## config.mk

```make
export PLATFORM = ihp-sg13g2
export DESIGN_NAME = swap_ctrl
export DESIGN_NICKNAME = d
export VERILOG_FILES = /design/src/rtl/swap_ctrl_pkg.sv /design/src/rtl/swap_ctrl.sv
export SDC_FILE = /design/constraint.sdc
export NUM_CORES = 1
export LEC_CHECK = 0
export ABC_AREA = 1
export BUFFER_PORTS_ARGS = -buffer_cell sg13g2_buf_4
export CAP_MARGIN = 20
export CORE_MARGIN = 22
export CORE_UTILIZATION = 35
export DETAILED_ROUTE_END_ITERATION = 7
export PLACE_DENSITY = 0.65
export SLEW_MARGIN = 0
export SYNTH_ARGS = -nofsm -noshare
export SYNTH_HDL_FRONTEND = slang
export SYNTH_SLANG_ARGS = --single-unit
```

## constraint.sdc

```tcl
create_clock -name clk -period 1.3 [get_ports clk]
set_input_delay 0.065 -clock clk [delete_from_list [all_inputs] [get_ports clk]]
set_output_delay 0.065 -clock clk [all_outputs]
set_load 0.05 [all_outputs]
```

## src/rtl/swap_ctrl_pkg.sv

```systemverilog
// Shared definitions for the SWP sequencer: state encoding, swap-data select
// codes and the acceptance rule used by the FSM.
package swap_ctrl_pkg;

    typedef enum logic [2:0] {
        ST_IDLE = 3'd0,
        ST_READ = 3'd1,
        ST_WR_A = 3'd2,
        ST_WR_B = 3'd3,
        ST_DONE = 3'd4
    } state_e;

    // Swap-data output mux codes, also used by the register-file write mux
    localparam logic SEL_RS = 1'b0;
    localparam logic SEL_RT = 1'b1;

    // A new swap may start only from IDLE or DONE, and never while frozen
    function automatic logic can_accept(input state_e st, input logic req, input logic frz);
        return ((st == ST_IDLE) || (st == ST_DONE)) && req && !frz;
    endfunction

endpackage

```

## src/rtl/swap_ctrl.sv

```systemverilog
// SWP instruction sequencer: captures operands, drives register-file reads,
// pulses the swap-data latch, then issues the two crossed writes.
module swap_ctrl
    import swap_ctrl_pkg::*;
#(
    parameter int unsigned ADDR_W = 4,
    parameter int unsigned CNT_W  = 16
) (
    input  logic              clk,
    input  logic              rst,
    input  logic              swap_req,
    input  logic [ADDR_W-1:0] rs_addr,
    input  logic [ADDR_W-1:0] rt_addr,
    input  logic              hold,
    output logic [ADDR_W-1:0] rd_addr_a,
    output logic [ADDR_W-1:0] rd_addr_b,
    output logic              swap_en,
    output logic              sel,
    output logic              rf_we,
    output logic [ADDR_W-1:0] wr_addr,
    output logic              busy,
    output logic              done,
    output logic [CNT_W-1:0]  swap_cnt
);

    state_e            state_q, state_d;
    logic [ADDR_W-1:0] rs_q, rs_d;
    logic [ADDR_W-1:0] rt_q, rt_d;
    logic [CNT_W-1:0]  cnt_q, cnt_d;

    // State, operand and counter registers
    always_ff @(posedge clk or posedge rst) begin
        if (rst) begin
            state_q <= ST_IDLE;
            rs_q    <= '0;
            rt_q    <= '0;
            cnt_q   <= '0;
        end else begin
            state_q <= state_d;
            rs_q    <= rs_d;
            rt_q    <= rt_d;
            cnt_q   <= cnt_d;
        end
    end

    // Next-state, operand capture and retire counting; hold freezes everything
    always_comb begin
        state_d = state_q;
        rs_d    = rs_q;
        rt_d    = rt_q;
        cnt_d   = cnt_q;
        if (!hold) begin
            unique case (state_q)
                ST_IDLE, ST_DONE: begin
                    state_d = ST_IDLE;
                    if (can_accept(state_q, swap_req, hold)) begin
                        state_d = ST_READ;
                        rs_d    = rs_addr;
                        rt_d    = rt_addr;
                    end
                end
                ST_READ: state_d = (rs_q == rt_q) ? ST_DONE : ST_WR_A;
                ST_WR_A: state_d = ST_WR_B;
                ST_WR_B: state_d = ST_DONE;
                default: state_d = ST_IDLE;
            endcase
        end
        if ((state_d == ST_DONE) && (state_q != ST_DONE)) begin
            cnt_d = cnt_q + CNT_W'(1);
        end
    end

    // Moore output decode from registered state and captured operands
    always_comb begin
        swap_en = 1'b0;
        sel     = SEL_RS;
        rf_we   = 1'b0;
        wr_addr = '0;
        done    = 1'b0;
        unique case (state_q)
            ST_READ: swap_en = 1'b1;
            ST_WR_A: begin
                sel     = SEL_RT;
                rf_we   = 1'b1;
                wr_addr = rs_q;
            end
            ST_WR_B: begin
                sel     = SEL_RS;
                rf_we   = 1'b1;
                wr_addr = rt_q;
            end
            ST_DONE: done = 1'b1;
            default: ;
        endcase
    end

    assign rd_addr_a = rs_q;
    assign rd_addr_b = rt_q;
    assign busy      = (state_q != ST_IDLE);
    assign swap_cnt  = cnt_q;

endmodule

```

* Word level (Yosys, flattened, before mapping)
Index checks and enable logic that the tools add are counted.
Word-level totals: flip-flop bits (word level) 27, input port bits 12, logic and storage cells 32
Cells by class: add/subtract/negate cells 1, eq/ne operators 7, muxes and demuxes 9, bitwise logic cells 1, reductions and logical operators 10
Operators by type and width (number):
- $add 16x1->16 const B | 1
- $pmux 3 s4 | 1
- $pmux 4 s2 | 1
- $eq 3x2->1 const B | 2
- $eq 3x3->1 const B | 2
- $mux 3 | 2
- $mux 1 | 5
- $eq 4x4->1 | 1
- $reduce_or 2->1 | 2
- $eq 3x1->1 const B | 1
- $logic_and 1x1->1 | 3
- $logic_not 3->1 | 1
- $ne 3x3->1 const B | 1
- $reduce_and 3->1 | 1
- $reduce_bool 3->1 | 1
- $logic_not 1->1 | 1
- $logic_or 1x1->1 | 1
- $not 1->1 | 1

* Depth between registers and ports, before layout
Gate-level depths: netlist of the first run.
depth after elaboration 9, mapped depth 9, gate-level depth less buffers 9

* Worst setup path after synthesis of the first run
No wires, ideal clock.
kind register to output, start point register state_q[1], end point output port wr_addr[0], data arrival time 1.266 ns, required time 1.235 ns, setup slack -0.031 ns, stages on the path, launching flop included 5, buffers on the path 0, cells stage by stage dfrbpq_1 -> inv_1 -> nor3_1 -> nand2_1 -> o21ai_1
Between the ends: word-level cells in the longest chain between the ends 2, elaborated cells between the ends (all ways) 3, those cells by class eq/ne (2); mux (1)
Ends and longest elaborated chain:
- start, declared | RTL line swap_ctrl.sv:26 | state_e state_q, state_d;
- start signal, assigned | RTL line swap_ctrl.sv:39 | state_q <= state_d;
- $eq 3x2->1 | RTL line swap_ctrl.sv:80 | unique case (state_q)
- $pmux 4 s2 * | RTL line swap_ctrl.sv:80
- end, declared | RTL line swap_ctrl.sv:20 | output logic [ADDR_W-1:0] wr_addr,
Mark *: on every way between the ends. The rest lies on a longest branch, timed or not.

* Worst setup path after layout of the first run
start point register cnt_q[0], in the netlist swap_cnt[0], end point register cnt_q[14], in the netlist swap_cnt[14]
Between the ends: word-level cells in the longest chain between the ends 1
Ends and longest elaborated chain:
- start, declared | RTL line swap_ctrl.sv:29 | logic [CNT_W-1:0] cnt_q, cnt_d;
- start signal, assigned | RTL line swap_ctrl.sv:42 | cnt_q <= cnt_d;
- $add 16x1->16 | RTL line swap_ctrl.sv:69 | cnt_d = cnt_q + CNT_W'(1);
No other way between the ends. A chain may end at the register's enable or synchronous reset.

==> flow_summary_export.csv, run 1 <==
group,metric,value,unit
worst_setup_path,cp_max_fo,5,
floorplan,core,0.006439,sq mm
worst_setup_path,r2r_end,"swap_cnt[14]$_DFFE_PP0P_",
worst_setup_path,crit_arrival,1.31,ns
sta,period_minus_slack,1.237,ns
synthesis,yosysWarningCount,1,
synthesis,synth_nets,147,
worst_setup_path,regToRegSetupSlack,0.06,ns
synthesis,synth_area,0.002328,sq mm
layout,layout.nets,209,
route,wl_per_cell,25.60,um
layout,drive_gt1_share,33.33,%
global_route,grt_pass1_wl,7732,um
run,drv_cap,0,
clock_tree,cts_hold_buf,0,
sta,whs,0.03904,ns
worst_setup_path,max_stage_delay,0.23,ns
clock_tree,cts_max_level,2,
place,dp_cells,185,
power_and_ir_drop,power.total,3.363,mW
worst_setup_path,reg2reg_depth,9,
layout,final_cell_mix,"buf_4, dfrbpq_1, inv_1",
route,dr.pass1.iters,4,
floorplan,core.rowCount,21,
layout,antenna_cells,0,
route,antenna_left,0,
worst_setup_path,cp-end-kind,"register",
synthesis,ys_ff_latch,27,
route,viasPerCell,5.429,
floorplan,die_area,0.01576,sq mm
worst_setup_path,crit_path_start,"swap_cnt[0]$_DFFE_PP0P_",
power_and_ir_drop,vdd.ir_drop.worst,7772,uV
place,io_buffers,44,
clock_tree,cts.clk_slew.worst_paths,0.05,ns
worst_setup_path,crit_path_frequent_cell,"nand3_1",
route,drc,0,
synthesis,synth-simple-area-share,20.34,%
power_and_ir_drop,power.density,1059,mW/mm^2
sta,skew,0.005890,ns
global_route,grt_max_degree,9,
sta,rsz0062_at_grt,"yes",
layout,fillers,408,
clock_tree,cts_tree,"done",
worst_setup_path,cp-start-kind,"register",
worst_setup_path,cp_data_required_time,1.38,ns
sta,setup_slack,0.06254,ns
status,status,"complete, no violations",
worst_setup_path,crit_chain,"nand2_2, nor2_2, nand3_1, nor3_2, nand3_1, nor2_2, nand3_1, nand2_1, nand2_1",
clock_tree,clk_latency,0.19,ns
synthesis,ys_seq_area_share,56.82,%
floorplan,start_util,36.15,%
floorplan,num_io_pins,45,
layout,utilization,49.31,%
sta,final.period_utilization,95.19,%
clock_tree,clockRootBuffer,"buf_4",
worst_setup_path,critPathCapture,"swap_cnt[14]$_DFFE_PP0P_",
place,dp_hpwl,4164,um
floorplan,die_x,125.6,um
route,wl,5069,um
synthesis,synth_comb_area_leader,"simple AND/OR/NAND/NOR gates",
worst_setup_path,rr_startpoint,"swap_cnt[0]$_DFFE_PP0P_",
sta,worst_pin_slew,0.2234,ns
place,gp_congestion,0.5043,
sta,max_freq,0.8081,GHz
layout,syn2layout_area_growth,36.40,%
sta,tns,0,ns
global_route,grt_antenna_before_repair,0,
synthesis,synth-compound-area-share,5.532,%
synthesis,syn_area_per_cell,17.24,sq um
synthesis,netlist_instances,135,
layout,final_design_area_no_fill,0.003175,sq mm
floorplan,die_h,125.6,um
route,drt_iter0_markers,41,
place,dp_slack,0.03722,ns
sta,drv_fanout,0,
layout,final_common_cell,"buf_4",
min_path,holdCritPathClass,"in -> reg",
power_and_ir_drop,leakage,218.8,nW
synthesis,yosysUniqueCellTypes,18,
place,place_area,0.003025,sq mm
synthesis,synth-xor-area-share,9.353,%
layout,seqCellArea,0.001334,sq mm
global_route,overflow,0,
worst_setup_path,crit_type,"reg -> reg",
clock_tree,cts_buffer_depth,2,
clock_tree,numCtsBuffers,5,
global_route,groute.usage.overall,4.558,%
global_route,grt_pass1_vias,1096,
sta,slew_viol_final,0,
layout,multi_input_area,910.8,sq um
sta,finalHoldViolCount,0,
floorplan,tap_cells,0,
worst_setup_path,cpMaxStageDelayCell,"dfrbpq_2",
sta,setup_viol,0,
sta,maxSlewHeadroom,91.09,%
layout,instances_no_fill,198,
synthesis,synth_mux_area_share,3.118,%
clock_tree,cts.sinks,27,
route,vias,1075,
-- worst min-delay path by stage --
stage / start / endpoint / slack [ns] / cells after the start
5_1_grt: hold / state_q[1]$_DFF_PP0_ / 0.03 / 2
2_1_floorplan: hold / state_q[1]$_DFF_PP0_ / 0.14 / 1
3_3_place_gp: hold / state_q[1]$_DFF_PP0_ / 0.23 / 2
6_report: hold / state_q[1]$_DFF_PP0_ / 0.04 / 2
3_5_place_dp: hold / state_q[1]$_DFF_PP0_ / 0.24 / 2
4_1_cts: hold / state_q[1]$_DFF_PP0_ / 0.03 / 2
-- synth_stat cells --
cell type  number  share of area (%)
xnor2_1        10                6.2
a21oi_1         7                2.7
nor2_1         12                3.7
nand2_2         3                1.4
mux2_1          4                3.1
a22oi_1         1               0.47
nand2_1        16                5.0
nand4_1         1               0.47
inv_1          18                4.2
nand3_1        10                3.9
nor3_1          6                2.3
nor2b_1         3                1.2
nor2_2          2               0.94
nor3_2          2                1.4
buf_1           2               0.62
xor2_1          5                3.1
o21ai_1         6                2.3
dfrbpq_1       27                 57
-- registers in the layout, indices dropped and copies added, names as in the netlist --
| name | flops |
|---|---|
| rd_addr_a | 4 |
| rd_addr_b | 4 |
| state_q | 3 |
| swap_cnt | 16 |
-- layer usage --
metal | routed length, um | track usage [%]
Metal2 | 3219 | 13.36
Metal5 | 0 | 0
Metal4 | 56 | 0
Metal3 | 1793 | 5.845
-- timing repair --
item                       in CTS  in global routing
setup endpoints to repair       0                  7
resized for setup               0                  7
setup buffers                   0                  5
-- power breakdown --
group | internal [mW] | total [mW] | switching [mW]
registers | 1.43 | 1.61 | 0.177
clock network | 0.162 | 0.332 | 0.171
logic | 0.522 | 1.42 | 0.901
total | 2.11 | 3.36 | 1.25
-- layout make-up --
| type | count | share of cell area, % |
|---|---|---|
| multi-input combinational | 88 | 28.69 |
| clock buffer | 7 | 2.743 |
| clock inverter | 1 | 0.1714 |
| sequential | 27 | 42.00 |
| inverter | 18 | 3.086 |
| timing repair buffer | 57 | 23.31 |
-- kinds of logic after synthesis --
family / after synthesis
buf+inv: 20
simple gates: 55
compound gates: 14
flops: 27
mux: 4
xor+xnor: 15
-- worst max-delay path: cells and delay by family (launching register included) --
kind / cells / cell delay (ns)
and+or+nand+nor: 9 / 0.90
DFF: 1 / 0.23
(Power assumes the default switching activity.)
==> run 2: changes to the inputs <==
--- a/config.mk
+++ b/config.mk
@@ -5,13 +5,12 @@
 export SDC_FILE = /design/constraint.sdc
 export NUM_CORES = 1
 export LEC_CHECK = 0
-export ABC_AREA = 1
 export BUFFER_PORTS_ARGS = -buffer_cell sg13g2_buf_4
 export CAP_MARGIN = 20
 export CORE_MARGIN = 22
 export CORE_UTILIZATION = 35
 export DETAILED_ROUTE_END_ITERATION = 7
-export PLACE_DENSITY = 0.65
+export PLACE_DENSITY = 0.67
 export SLEW_MARGIN = 0
 export SYNTH_ARGS = -nofsm -noshare
 export SYNTH_HDL_FRONTEND = slang
==> constraint.sdc (replaced) <==
create_clock -name clk -period 1.1 [get_ports clk]
set_input_delay 0.055 -clock clk [delete_from_list [all_inputs] [get_ports clk]]
set_output_delay 0.055 -clock clk [all_outputs]
set_load 0.05 [all_outputs]
==> run 2 against run 1 <==
  * Register-to-register slack worse by 0.04 ns
  * Sequential share of layout area down 0.98 points
  * Global-route usage fell by 0.20 points
  * Final cell count fell by 3.5%
  * Routed wire length is 3.9% lower
  * Hold slack better by 0.011 ns
  * Maximum frequency rose by 15%
  * Synthesized cell count fell by 11%
  * Largest cell class unchanged
  * Highest routed layer unchanged
==> flow_summary_export.csv, run 2 <==
group,metric,value,unit
place,dp_hpwl,3997,um
clock_tree,cts_max_level,2,
route,viasPerCell,5.571,
worst_setup_path,crit_path_frequent_cell,"nand4_1",
global_route,grt_pass1_wl,7531,um
global_route,groute.usage.overall,4.361,%
worst_setup_path,max_stage_delay,0.19,ns
sta,max_freq,0.9315,GHz
floorplan,die_x,125.8,um
layout,layout.nets,202,
place,gp_congestion,0.5391,
layout,largest_reg_flops,16,
route,dr.pass1.iters,4,
clock_tree,cts.sinks,27,
clock_tree,clk_latency,0.20,ns
route,vias,1064,
clock_tree,cts_buffer_depth,2,
sta,slew_viol_final,0,
synthesis,synthTopCellsByArea,"dfrbpq_1, xnor2_1, mux2_1, nand3_1, nand4_1",
run,drv_cap,0,
sta,period_minus_slack,1.074,ns
clock_tree,cts_hold_buf,0,
layout,fillers,373,
route,drt_iter0_markers,60,
power_and_ir_drop,vdd.ir_drop.worst,10450,uV
floorplan,num_io_pins,45,
synthesis,yosysWarningCount,1,
synthesis,ys_ff_latch,27,
worst_setup_path,crit_arrival,1.16,ns
synthesis,yosys.area.top_type,"dfrbpq_1",
worst_setup_path,crit_chain,"and4_1, nand4_1, buf_4, nor3_2, nand4_1, xnor2_1",
layout,drive_gt1_share,37.17,%
power_and_ir_drop,leakage,222.8,nW
sta,setup_viol,0,
worst_setup_path,crit_type,"reg -> reg",
layout,final_cell_mix,"buf_4, buf_1, xnor2_1",
worst_setup_path,cp_data_required_time,1.18,ns
power_and_ir_drop,power.total,4.335,mW
clock_tree,cts.clk_slew.worst_paths,0.05,ns
worst_setup_path,path_buf_inv,1,
layout,final_common_cell,"buf_4",
floorplan,start_util,36.13,%
worst_setup_path,cp_max_fo,3,
route,wl_metal3,2576,um
layout,syn2layout_area_growth,40.23,%
worst_setup_path,cp-start-kind,"register",
clock_tree,cts_tree,"done",
worst_setup_path,cp_top_family,"simple AND/OR/NAND/NOR gates",
synthesis,synthFlopType,"dfrbpq_1",
route,drc,0,
floorplan,die_area,0.01582,sq mm
sta,maxSlewHeadroom,91.16,%
clock_tree,clockRootBuffer,"buf_4",
sta,rsz0062_at_grt,"yes",
sta,drv_fanout,0,
worst_setup_path,cpMaxStageDelayCell,"dfrbpq_2",
route,metal4_length,35,um
status,status,"complete, no violations",
route,drt-metal2-wl,2260,um
place,io_buffers,44,
synthesis,yosysUniqueCellTypes,20,
sta,whs,0.05040,ns
synthesis,synth.most_common_cell,"dfrbpq_1",
place,place_area,0.003104,sq mm
global_route,grt_max_degree,9,
route,wl,4873,um
route,antenna_left,0,
synthesis,netlist_instances,120,
min_path,holdCritPathClass,"in -> reg",
clock_tree,numCtsBuffers,5,
route,wl_per_cell,25.51,um
sta,tns,0,ns
layout,final_design_area_no_fill,0.003282,sq mm
synthesis,synthTopCellsByCount,"dfrbpq_1, xnor2_1, nand3_1",
layout,antenna_cells,0,
global_route,overflow,0,
synthesis,synth_nets,132,
floorplan,tap_cells,0,
sta,finalHoldViolCount,0,
synthesis,ys_seq_area_share,56.51,%
sta,final.period_utilization,97.60,%
power_and_ir_drop,power.density,1321,mW/mm^2
synthesis,yosys.area.top_type_share,56.51,%
floorplan,core,0.006477,sq mm
sta,skew,0.003294,ns
global_route,grt_antenna_before_repair,0,
worst_setup_path,cp-end-kind,"register",
floorplan,die_h,125.8,um
floorplan,core.rowCount,21,
synthesis,synth_area,0.002341,sq mm
sta,worst_pin_slew,0.2217,ns
global_route,grt_pass1_vias,1153,
synthesis,syn_area_per_cell,19.50,sq um
route,top_layer,"Metal4",
==> run 2: layout make-up <==
| cell class | count | area (sq um) | share of cell area [%] |
|---|---|---|---|
| sequential | 27 | 1346 | 41.02 |
| multi-input combinational | 84 | 965.3 | 29.41 |
| timing repair buffer | 68 | 856.4 | 26.09 |
| clock buffer | 7 | 87.09 | 2.653 |
| inverter | 4 | 21.77 | 0.6633 |
| clock inverter | 1 | 5.443 | 0.1658 |
==> run 2: layer usage <==
layer | up-vias | global-route usage [%]
Metal3 | 8 | 8.016
Metal1 | 570 | -
Metal2 | 486 | 9.587
Metal5 | - | 0
Metal4 | 0 | 0
==> run 2: power by group <==
group	switching (mW)	total (mW)	internal (mW)
logic	1.22	2.07	0.847
clock network	0.200	0.391	0.191
registers	0.135	1.88	1.74
==> run 2: timing repair <==
item,CTS,global route
pin swaps,2,6
setup buffers,1,4
gates resized for setup,0,8
setup endpoints to repair,4,12
==> run 2: stage by stage <==
| step | std cells | utilization [%] | setup WS [ns] |
|---|---|---|---|
| floorplan | 120 | - | -0.06907 |
| global placement | 178 | 47.93 | -0.002968 |
| CTS | 187 | 49.58 | -0.002614 |
| detailed placement | 178 | 47.93 | -0.04777 |
| global route | 191 | 50.67 | -0.04562 |
| finish | 191 | 50.67 | 0.02643 |
==> run 2: cell families (layout without fill, tap and decap cells) <==
| logic type | Yosys count | in the layout | synth area share, % |
|---|---|---|---|
| buffers and inverters | 9 | 80 | 2.636 |
| multiplexers | 8 | 8 | 6.202 |
| AND/OR/NAND/NOR | 48 | 48 | 19.07 |
| AO/OA/AOI/OAI | 8 | 8 | 3.177 |
| XOR/XNOR | 20 | 20 | 12.40 |
| flip-flops | 27 | 27 | 56.51 |
==> run 2: path summary, 6_finish.rpt <==
kind	from	endpoint	slack [ns]	cells past startpoint
max in group asynchronous	rst	swap_cnt[3]$_DFFE_PP0P_	0.66	3
max	swap_cnt[1]$_DFFE_PP0P_	swap_cnt[15]$_DFFE_PP0P_	0.03	6
min reg2reg	swap_cnt[15]$_DFFE_PP0P_	swap_cnt[15]$_DFFE_PP0P_	0.29	1
min	rs_addr[2]	rd_addr_a[2]$_DFFE_PP0P_	0.05	2
min in group asynchronous	rst	swap_cnt[14]$_DFFE_PP0P_	0.15	2
max reg2reg	swap_cnt[1]$_DFFE_PP0P_	swap_cnt[15]$_DFFE_PP0P_	0.03	6
==> run 3: changes to the inputs <==
==> constraint.sdc (replaced) <==
create_clock -name clk -period 1.1 [get_ports clk]
set_input_delay 0.055 -clock clk [delete_from_list [all_inputs] [get_ports clk]]
set_output_delay 0.055 -clock clk [all_outputs]
set_load 0.005 [all_outputs]
==> run 3 against run 2 <==
  * Sequential share of layout area down 0.31 points
  * Global-route usage grew 0.052 points
  * First-iteration DRC count fell by 75%
  * Non-clock buffer count rose by 5
  * Combinational power is 32% lower
  * Clock-buffer cell count fell by 2
  * Via count fell by 2.2%
  * Critical path depth is the same
  * Hold slack got worse by 0.012 ns
  * Register-to-register slack better by 0.02 ns
==> flow_summary_export.csv, run 3 (synthesized netlist as in run 2, its figures left out) <==
group,metric,value,unit
status,status,"complete, no violations",
sta,worst_pin_slew,0.2144,ns
route,vias,1041,
layout,drive_gt1_share,31.44,%
floorplan,start_util,36.13,%
floorplan,core.rowCount,21,
power_and_ir_drop,leakage,221.8,nW
worst_setup_path,cp-end-kind,"register",
route,drt_iter0_markers,15,
clock_tree,clockRootBuffer,"buf_4",
global_route,overflow,0,
sta,skew,0.003409,ns
place,gp_congestion,0.5416,
worst_setup_path,regToRegSetupSlack,0.05,ns
place,dp_hpwl,4079,um
route,wl,4863,um
layout,final_cell_mix,"buf_4, dfrbpq_1, buf_1",
place,dp_cells,182,
sta,setup_viol,0,
clock_tree,cts_buffer_depth,2,
floorplan,tap_cells,0,
global_route,groute.usage.overall,4.413,%
clock_tree,numCtsBuffers,5,
route,wl_per_cell,25.07,um
sta,maxSlewHeadroom,91.45,%
sta,drv_fanout,0,
worst_setup_path,cpMaxStageDelayCell,"dfrbpq_1",
layout,antenna_cells,0,
layout,instances_no_fill,194,
route,drc,0,
route,antenna_left,0,
worst_setup_path,max_stage_delay,0.19,ns
layout,final_design_area_no_fill,0.003262,sq mm
place,dp_slack,-0.008569,ns
worst_setup_path,crit_chain,"and4_1, nand4_1, buf_2, nor3_2, nand4_1, xnor2_1",
floorplan,num_io_pins,45,
worst_setup_path,cp_data_required_time,1.18,ns
layout,final_common_cell,"buf_4",
clock_tree,cts.clk_slew.worst_paths,0.05,ns
min_path,holdCritPathClass,"in -> reg",
place,io_buffers,44,
floorplan,die_h,125.8,um
worst_setup_path,crit_path_frequent_cell,"nand4_1",
global_route,grt_pass1_wl,7502,um
sta,slew_viol_final,0,
clock_tree,clk_latency,0.19,ns
power_and_ir_drop,vdd.ir_drop.worst,8493,uV
route,dr.pass1.iters,4,
route,viasPerCell,5.366,
run,drv_cap,0,
sta,final.period_utilization,95.55,%
clock_tree,cts_tree,"done",
floorplan,die_x,125.8,um
worst_setup_path,cp-start-kind,"register",
power_and_ir_drop,power.density,1107,mW/mm^2
sta,setup_slack,0.04891,ns
clock_tree,cts.sinks,27,
worst_setup_path,cp_max_fo,3,
global_route,grt_max_degree,9,
sta,finalHoldViolCount,0,
global_route,grt_pass1_vias,1124,
power_and_ir_drop,power.total,3.612,mW
sta,period_minus_slack,1.051,ns
sta,max_freq,0.9514,GHz
worst_setup_path,crit_type,"reg -> reg",
global_route,grt_antenna_before_repair,0,
layout,largest_reg_flops,16,
sta,rsz0062_at_grt,"yes",
layout,syn2layout_area_growth,39.38,%
floorplan,die_area,0.01582,sq mm
place,place_area,0.003110,sq mm
clock_tree,cts_max_level,2,
worst_setup_path,crit_arrival,1.13,ns
layout,layout.nets,207,
floorplan,core,0.006477,sq mm
==> run 3: worst paths after layout <==
kind,endpoint,cells past startpoint,startpoint
min,state_q[0]$_DFF_PP0_,3,swap_req
max reg2reg,swap_cnt[15]$_DFFE_PP0P_,6,swap_cnt[0]$_DFFE_PP0P_
max,swap_cnt[15]$_DFFE_PP0P_,6,swap_cnt[0]$_DFFE_PP0P_
min in group asynchronous,rd_addr_b[3]$_DFFE_PP0P_,2,rst
max in group asynchronous,rd_addr_a[1]$_DFFE_PP0P_,3,rst
min reg2reg,swap_cnt[15]$_DFFE_PP0P_,1,swap_cnt[15]$_DFFE_PP0P_
==> run 3: area by class of cell <==
class / instances / area, sq um
clock inverter: 1 / 5.443
timing repair buffer: 73 / 874.5
fill: 385 / 3215
clock buffer: 5 / 72.58
inverter: 4 / 21.77
multi-input combinational: 84 / 959.8
sequential: 27 / 1328
==> run 3: critical path: cells and delay by family, from the launching register on <==
kind | cells | cell delay (ns)
AND/OR/NAND/NOR | 4 | 0.52
XOR/XNOR | 1 | 0.11
flip-flops | 1 | 0.19
buffers and inverters | 1 | 0.12
==> run 3: report_power, final <==
| group | total (mW) | internal (mW) | switching, mW |
|---|---|---|---|
| clock network | 0.366 | 0.171 | 0.195 |
| registers | 1.83 | 1.71 | 0.122 |
| logic | 1.41 | 0.810 | 0.605 |
==> run 3: metal layers <==
layer | vias up | track usage, % | part of all wire (%) | wire, um
Metal1 | 576 | - | - | -
Metal2 | 452 | 10.31 | 50 | 2421
Metal3 | 13 | 7.656 | 49 | 2406
Metal4 | 0 | 0 | 0.70 | 34
Metal5 | - | 0 | 0 | 0
==> run 3: through the flow <==
step,util (%),hold WS (ns),TNS (ns)
after global routing,50.36,0.04109,-0.1437
after detailed placement,48.01,0.2413,-0.008569
after CTS,49.47,0.03193,0
after global placement,48.01,0.2388,0
after floorplan,-,0.1863,0
final,50.36,0.03852,0
==> run 3: what timing repair did <==
item / 4_1_cts / 5_1_grt
setup buffers: 2 / 4
hold buffers: 0 / 0
pin swaps: 1 / 10
endpoints found under the setup margin: 1 / 15
resized for setup: 0 / 9
